## src/rtl/mat_mult_seq_if.sv

```systemverilog
`default_nettype none
// ============================================================================
// Module      : mat_mult_seq_if
// Description : Operand/result handshake bundle for the sequential NxN
//               matrix multiplier. The master drives operands and consumes
//               results; the slave is the multiplier engine.
// Revision    : 1.0 - initial release
// ============================================================================
interface mat_mult_seq_if #(
  parameter int N      = 3,
  parameter int DATA_W = 16
);
  localparam int MAT_W = N * N * DATA_W;

  logic             in_valid;
  logic             in_ready;
  logic             sat_en;
  logic [MAT_W-1:0] matrix_a_stream;
  logic [MAT_W-1:0] matrix_b_stream;
  logic             out_valid;
  logic             out_ready;
  logic [MAT_W-1:0] matrix_c_stream;
  logic             ovf;
  logic             busy;

  modport master (
    output in_valid, sat_en, matrix_a_stream, matrix_b_stream, out_ready,
    input  in_ready, out_valid, matrix_c_stream, ovf, busy
  );

  modport slave (
    input  in_valid, sat_en, matrix_a_stream, matrix_b_stream, out_ready,
    output in_ready, out_valid, matrix_c_stream, ovf, busy
  );
endinterface
`default_nettype wire

```

## src/rtl/mat_mult_seq.sv

```systemverilog
`default_nettype none
// ============================================================================
// Module      : mat_mult_seq
// Description : Time-multiplexed NxN unsigned matrix multiplier, C = A x B.
//               N parallel multipliers feed a summation that yields one C
//               element per cycle. Wrap or saturate output mode with a
//               sticky overflow flag; valid/ready on both sides.
// Revision    : 1.0 - initial release
// ============================================================================
module mat_mult_seq #(
  parameter int N      = 3,
  parameter int DATA_W = 16,
  parameter int ACC_W  = 2 * DATA_W + $clog2(N)
) (
  input  wire logic     clk,
  input  wire logic     rst,   // asynchronous, active low
  mat_mult_seq_if.slave bus
);

  localparam int                IDX_W    = $clog2(N);
  localparam int                PROD_W   = 2 * DATA_W;
  localparam logic [IDX_W-1:0]  LAST_IDX = IDX_W'(N - 1);
  localparam logic [DATA_W-1:0] MAX_VAL  = '1;

  typedef enum logic [1:0] {
    IDLE    = 2'd0,
    COMPUTE = 2'd1,
    DONE    = 2'd2
  } state_t;

  state_t             state_q;
  logic [DATA_W-1:0]  a_q [N][N];
  logic [DATA_W-1:0]  b_q [N][N];
  logic [DATA_W-1:0]  c_q [N][N];
  logic               sat_q;
  logic               ovf_q;
  logic               in_ready_q;
  logic               out_valid_q;
  logic               busy_q;
  logic [IDX_W-1:0]   i_q;
  logic [IDX_W-1:0]   j_q;

  // Unpacked views of the incoming streams and per-element datapath values
  logic [DATA_W-1:0]  a_in_d [N][N];
  logic [DATA_W-1:0]  b_in_d [N][N];
  logic [PROD_W-1:0]  prod_d [N];
  logic [ACC_W-1:0]   dot_d;
  logic               elem_ovf_d;
  logic [DATA_W-1:0]  elem_d;

  // Row-major packing: element (r,c) sits at slot N*N-1-(r*N+c), so (0,0) is at the MSBs
  generate
    for (genvar r = 0; r < N; r++) begin : g_row
      for (genvar c = 0; c < N; c++) begin : g_col
        localparam int OFS = (N * N - 1 - (r * N + c)) * DATA_W;
        assign a_in_d[r][c]                        = bus.matrix_a_stream[OFS +: DATA_W];
        assign b_in_d[r][c]                        = bus.matrix_b_stream[OFS +: DATA_W];
        assign bus.matrix_c_stream[OFS +: DATA_W]  = c_q[r][c];
      end
    end
  endgenerate

  // One multiplier per k term of the current dot product
  generate
    for (genvar k = 0; k < N; k++) begin : g_mul
      assign prod_d[k] = PROD_W'(a_q[i_q][k]) * PROD_W'(b_q[k][j_q]);
    end
  endgenerate

  // Sum the N products at full accumulator width, then apply wrap/saturate
  always_comb begin
    dot_d = '0;
    for (int k = 0; k < N; k++) begin
      dot_d = dot_d + ACC_W'(prod_d[k]);
    end
    elem_ovf_d = |dot_d[ACC_W-1:DATA_W];
    elem_d     = (sat_q && elem_ovf_d) ? MAX_VAL : dot_d[DATA_W-1:0];
  end

  // Control FSM with registered handshake outputs; walks C in row-major order
  always_ff @(posedge clk or negedge rst) begin
    if (!rst) begin
      state_q     <= IDLE;
      in_ready_q  <= 1'b1;
      out_valid_q <= 1'b0;
      busy_q      <= 1'b0;
      ovf_q       <= 1'b0;
      sat_q       <= 1'b0;
      i_q         <= '0;
      j_q         <= '0;
      for (int r = 0; r < N; r++) begin
        for (int c = 0; c < N; c++) begin
          a_q[r][c] <= '0;
          b_q[r][c] <= '0;
          c_q[r][c] <= '0;
        end
      end
    end else begin
      case (state_q)
        IDLE: begin
          if (bus.in_valid) begin
            for (int r = 0; r < N; r++) begin
              for (int c = 0; c < N; c++) begin
                a_q[r][c] <= a_in_d[r][c];
                b_q[r][c] <= b_in_d[r][c];
                c_q[r][c] <= '0;
              end
            end
            sat_q      <= bus.sat_en;
            ovf_q      <= 1'b0;
            i_q        <= '0;
            j_q        <= '0;
            in_ready_q <= 1'b0;
            busy_q     <= 1'b1;
            state_q    <= COMPUTE;
          end
        end

        COMPUTE: begin
          c_q[i_q][j_q] <= elem_d;
          ovf_q         <= ovf_q | elem_ovf_d;
          if (j_q == LAST_IDX) begin
            j_q <= '0;
            if (i_q == LAST_IDX) begin
              i_q         <= '0;
              out_valid_q <= 1'b1;
              state_q     <= DONE;
            end else begin
              i_q <= i_q + 1'b1;
            end
          end else begin
            j_q <= j_q + 1'b1;
          end
        end

        DONE: begin
          // Result and ovf hold until the consumer takes them
          if (bus.out_ready) begin
            out_valid_q <= 1'b0;
            busy_q      <= 1'b0;
            in_ready_q  <= 1'b1;
            state_q     <= IDLE;
          end
        end

        default: begin
          state_q     <= IDLE;
          in_ready_q  <= 1'b1;
          out_valid_q <= 1'b0;
          busy_q      <= 1'b0;
        end
      endcase
    end
  end

  assign bus.in_ready  = in_ready_q;
  assign bus.out_valid = out_valid_q;
  assign bus.busy      = busy_q;
  assign bus.ovf       = ovf_q;

endmodule
`default_nettype wire

```

## src/flat_wrapper.sv

```systemverilog
// flat-port wrapper written by rule: the top's interface ports become plain ports
module mat_mult_seq_flat 
#(
  parameter int N      = 3,
  parameter int DATA_W = 16,
  parameter int ACC_W  = 2 * DATA_W + $clog2(N)
)
  (clk, rst, bus_in_valid, bus_sat_en, bus_matrix_a_stream, bus_matrix_b_stream, bus_out_ready, bus_in_ready, bus_out_valid, bus_matrix_c_stream, bus_ovf, bus_busy);
  mat_mult_seq_if #(.N(N), .DATA_W(DATA_W)) bus_i ();
  input  wire logic clk;
  input  wire logic rst;
  input wire logic [$bits(bus_i.in_valid)-1:0] bus_in_valid;
  input wire logic [$bits(bus_i.sat_en)-1:0] bus_sat_en;
  input wire logic [$bits(bus_i.matrix_a_stream)-1:0] bus_matrix_a_stream;
  input wire logic [$bits(bus_i.matrix_b_stream)-1:0] bus_matrix_b_stream;
  input wire logic [$bits(bus_i.out_ready)-1:0] bus_out_ready;
  output wire logic [$bits(bus_i.in_ready)-1:0] bus_in_ready;
  output wire logic [$bits(bus_i.out_valid)-1:0] bus_out_valid;
  output wire logic [$bits(bus_i.matrix_c_stream)-1:0] bus_matrix_c_stream;
  output wire logic [$bits(bus_i.ovf)-1:0] bus_ovf;
  output wire logic [$bits(bus_i.busy)-1:0] bus_busy;
  assign bus_i.in_valid = bus_in_valid;
  assign bus_i.sat_en = bus_sat_en;
  assign bus_i.matrix_a_stream = bus_matrix_a_stream;
  assign bus_i.matrix_b_stream = bus_matrix_b_stream;
  assign bus_i.out_ready = bus_out_ready;
  assign bus_in_ready = bus_i.in_ready;
  assign bus_out_valid = bus_i.out_valid;
  assign bus_matrix_c_stream = bus_i.matrix_c_stream;
  assign bus_ovf = bus_i.ovf;
  assign bus_busy = bus_i.busy;
  mat_mult_seq #(.N(N), .DATA_W(DATA_W), .ACC_W(ACC_W)) u_core (.clk(clk), .rst(rst), .bus(bus_i));
endmodule
```

## config.mk

```make
export PLATFORM = asap7
export DESIGN_NAME = mat_mult_seq_flat
export DESIGN_NICKNAME = d
export VERILOG_FILES = /design/src/rtl/mat_mult_seq_if.sv /design/src/rtl/mat_mult_seq.sv /design/src/flat_wrapper.sv
export SDC_FILE = /design/constraint.sdc
export NUM_CORES = 2
export LEC_CHECK = 0
export ABC_AREA = 1
export BUFFER_PORTS_ARGS = -buffer_cell BUFx2_ASAP7_75t_R
export CAP_MARGIN = 40
export CORE_MARGIN = 3
export CORE_UTILIZATION = 30
export CORNER = WC
export DETAILED_ROUTE_END_ITERATION = 6
export PLACE_DENSITY = 0.52
export RECOVER_POWER = 25
export SYNTH_ARGS = -nofsm -noshare
export SYNTH_HDL_FRONTEND = slang
export SYNTH_SLANG_ARGS = --single-unit
```

## constraint.sdc

```tcl
# times in ps, capacitances in fF
create_clock -name clk -period 3940 [get_ports clk]
set_input_delay 0 -clock clk [delete_from_list [all_inputs] [get_ports clk]]
set_output_delay 0 -clock clk [all_outputs]
set_load 0.5 [all_outputs]
```

==> qor.yml <==
crit_slowest_cell: "FAx1"
cts-root-buf: "BUFx16f"
slew_violations: 250
dpl-instance-area_um2: 743
crit_path_end_kind: "flop"
yosysTopAreaCellShare: 0.242
insertedDiodeCount: 0
routed_wl_mm: 22.3
clock_latency_ps: 123
drc: 0
fmax_ghz: 0.309
rows: 177
finalHoldViolations: 0
yosys_register_bits: 443
die_h_um: 54.0
drtIter0Drc: 1088
synthArstFlopShare: 1.00
ant_nets: 0
fin_area_um2: 852
run_status: "finished with violations"
tightestPinTransition_ps: 489
nets: 8903
tritoncts: "done"
min_period_ps: 3234
synthCells: 5941
numPortBuffers: 440
via_count: 56371
slew_headroom: -0.528
cp.required_ps: 4021
fin_skew_ps: 15.7
start_util: 0.302
die_area_mm2: 0.00292
gr-usage-all-layers: 0.0908
grt_pass1_wl_mm: 32.8
min_from: "bus_matrix_a_stream[54]"
gp_congestion: 0.618
reg2reg_from: "u_core.j_q[1]"
ys_warn_count: 1
area_growth_pct: 23.0
r2r_setup_slack_ps: 706
die_w_um: 54.0
drive_gt1_frac: 0.344
grt_pass1_vias: 52361
ys_types: 40
synth_ff_type: "DFFASRHQNx1"
hold_end: "u_core.a_q[54]"
path_common_cell: "INVx1"
grt_start_max_net_pins: 75
routed_via_density: 6.69
ys_seq_area_frac: 0.242
crit_type: "reg -> reg"
htree_levels: 1
violations: "slew limit"
reg2reg_depth: 55
numCtsBuffers: 25
core_area_mm2: 0.00229
whs_path_depth: 6
worst-path-max-fanout: 47
rsz0062_at_grt: "false"
r2r_end: "u_core.bus.matrix_c_stream[31]"
boundaryPins: 441
cts_sinks: 443
period_share: 0.821
clockBufferDepth: 3
holdCritPathClass: "in -> reg"
path_clk_slew_ps: 24
critPathLaunchType: "flop"
grt-ovfl-total: 0
first_pass_iters: 7
synth_area_leaders: "DFFASRHQNx1 24%, FAx1 19%, NOR2x1 9.9%"
synth_top_area_cell: "DFFASRHQNx1"
finalSetupViolCount: 0
cpPeakStageDelay_ps: 140
hpwl_mm: 17.4
wire_per_inst_um: 2.65
crit_start: "u_core.j_q[1]"
arrival_ps: 3314
setup_tns_ps: 0
cts_post_setup_buffers_inserted: 0
syn-cell-area_um2: 693
max_cap_violations: 0
avgSynthCellArea_um2: 0.117
## cells in the mapped netlist, types with 2 or more instances
cell type	count
AND2x2	412
AND2x4	2
AND3x1	113
AND5x1	3
AO21x1	354
AO221x1	25
AO32x1	19
AOI21x1	85
AOI22x1	9
BUFx2	262
DFFASRHQNx1	443
FAx1	651
INVx1	1569
INVx3	5
MAJx2	5
NAND2x1	366
NAND2x2	2
NAND3x1	12
NOR2x1	787
NOR2x2	3
NOR3x1	7
OA211x2	7
OA21x2	90
OAI21x1	205
OR2x2	7
OR3x1	145
XNOR2x2	46
XOR2x1	2
XOR2x2	294
## how the worst max path moves through the flow
| stage | end | slack (ps) | cells after the start |
|---|---|---|---|
| final | u_core.bus.matrix_c_stream[31] | 706 | 55 |
| after global routing | u_core.bus.matrix_c_stream[50] | 513 | 57 |
| after CTS | u_core.bus.matrix_c_stream[39] | 697 | 57 |
| after detailed placement | u_core.bus.matrix_c_stream[11] | 708 | 57 |
| after global placement | u_core.bus.matrix_c_stream[27] | 725 | 57 |
| after floorplan | u_core.bus.matrix_c_stream[102] | 1198 | 62 |
## kinds of logic (layout without fill, tap and decap cells)
family	after synthesis	in the layout	synth area share
and+or+nand+nor	1861	1861	0.238
adders and majority gates	656	656	0.193
DFF	443	443	0.242
other	1	443	0.0000632
AOI/OAI and AO/OA	798	798	0.119
xor gates and xnor gates	342	342	0.0792
buffers and inverters	1840	3434	0.128
## cell usage in the layout, fill, tap and decap left out, drive strengths merged, types with 5 or more instances in the layout
cell type | Yosys | final
BUF | 265 | 1850
INV | 1575 | 1581
NOR2 | 790 | 790
FA | 651 | 651
DFFASRHQN | 443 | 443
TIEHI | 1 | 443
AND2 | 414 | 414
NAND2 | 368 | 368
AO21 | 354 | 354
XOR2 | 296 | 296
OAI21 | 205 | 205
OR3 | 145 | 145
AND3 | 113 | 113
OA21 | 90 | 90
AOI21 | 85 | 85
XNOR2 | 46 | 46
AO221 | 25 | 25
AO32 | 19 | 19
NAND3 | 13 | 13
AOI22 | 9 | 9
OR2 | 7 | 7
OA211 | 7 | 7
NOR3 | 7 | 7
MAJ | 5 | 5
## metal layers
metal,wire length (um),vias up,GRT usage,part of all wire
M1,-,19495,-,-
M2,7680,32294,0.207,0.34
M3,10800,4165,0.184,0.48
M4,3180,403,0.0344,0.14
M5,634,12,0.0149,0.028
M6,30,2,0.00103,0.0013
M7,0,-,0,0
## area by class of cell
| cell class | instances | area [um2] |
|---|---|---|
| flip-flops and latches | 443 | 168 |
| fillers | 10854 | 1440 |
| well taps | 443 | 12.9 |
| multi-input cells | 3657 | 436 |
| repair buffers | 1814 | 133 |
| inverters | 1575 | 69.1 |
| clock buffers | 36 | 11.9 |
| clock inverters | 9 | 1.68 |
| tie cells | 443 | 19.4 |
## through the flow
| step | std cells | utilization | hold slack [ps] | setup WS, ps |
|---|---|---|---|---|
| 6_report | 8420 | 0.371 | 12.3 | 706 |
| 5_1_grt | 8420 | 0.371 | 3.15 | 513 |
| 4_1_cts | 8420 | 0.371 | 0.0357 | 697 |
| 3_5_place_dp | 7071 | 0.324 | 26.5 | 708 |
| 3_3_place_gp | 7071 | 0.324 | 27.2 | 725 |
| 2_1_floorplan | 6383 | - | -42.8 | 1198 |
## state kept, by name, summed over array words and instances, names as in the netlist
signal,flops
u_core.a_q,144
u_core.b_q,144
u_core.bus.busy,1
u_core.bus.in_ready,1
u_core.bus.matrix_c_stream,144
u_core.bus.out_valid,1
u_core.bus.ovf,1
u_core.i_q,2
u_core.j_q,2
u_core.sat_q,1
u_core.state_q,2
## critical path: cells and delay by family (launching register included)
| family | cells | cell delay, ps |
|---|---|---|
| buffers and inverters | 15 | 714 |
| AND/OR/NAND/NOR | 12 | 619 |
| flip-flops | 1 | 123 |
| XOR/XNOR | 5 | 310 |
| adder cells (fa/ha/maj) | 11 | 894 |
| AO/OA/AOI/OAI | 12 | 469 |
## timing repair
action / in CTS / in global routing
setup endpoints to repair: 0 / 0
endpoints found under the hold margin: 354 / 0
hold buffers: 1304 / 0
Power is not shown: default switching activity piles up to over one toggle a cycle in this logic, so the estimate is an artifact.
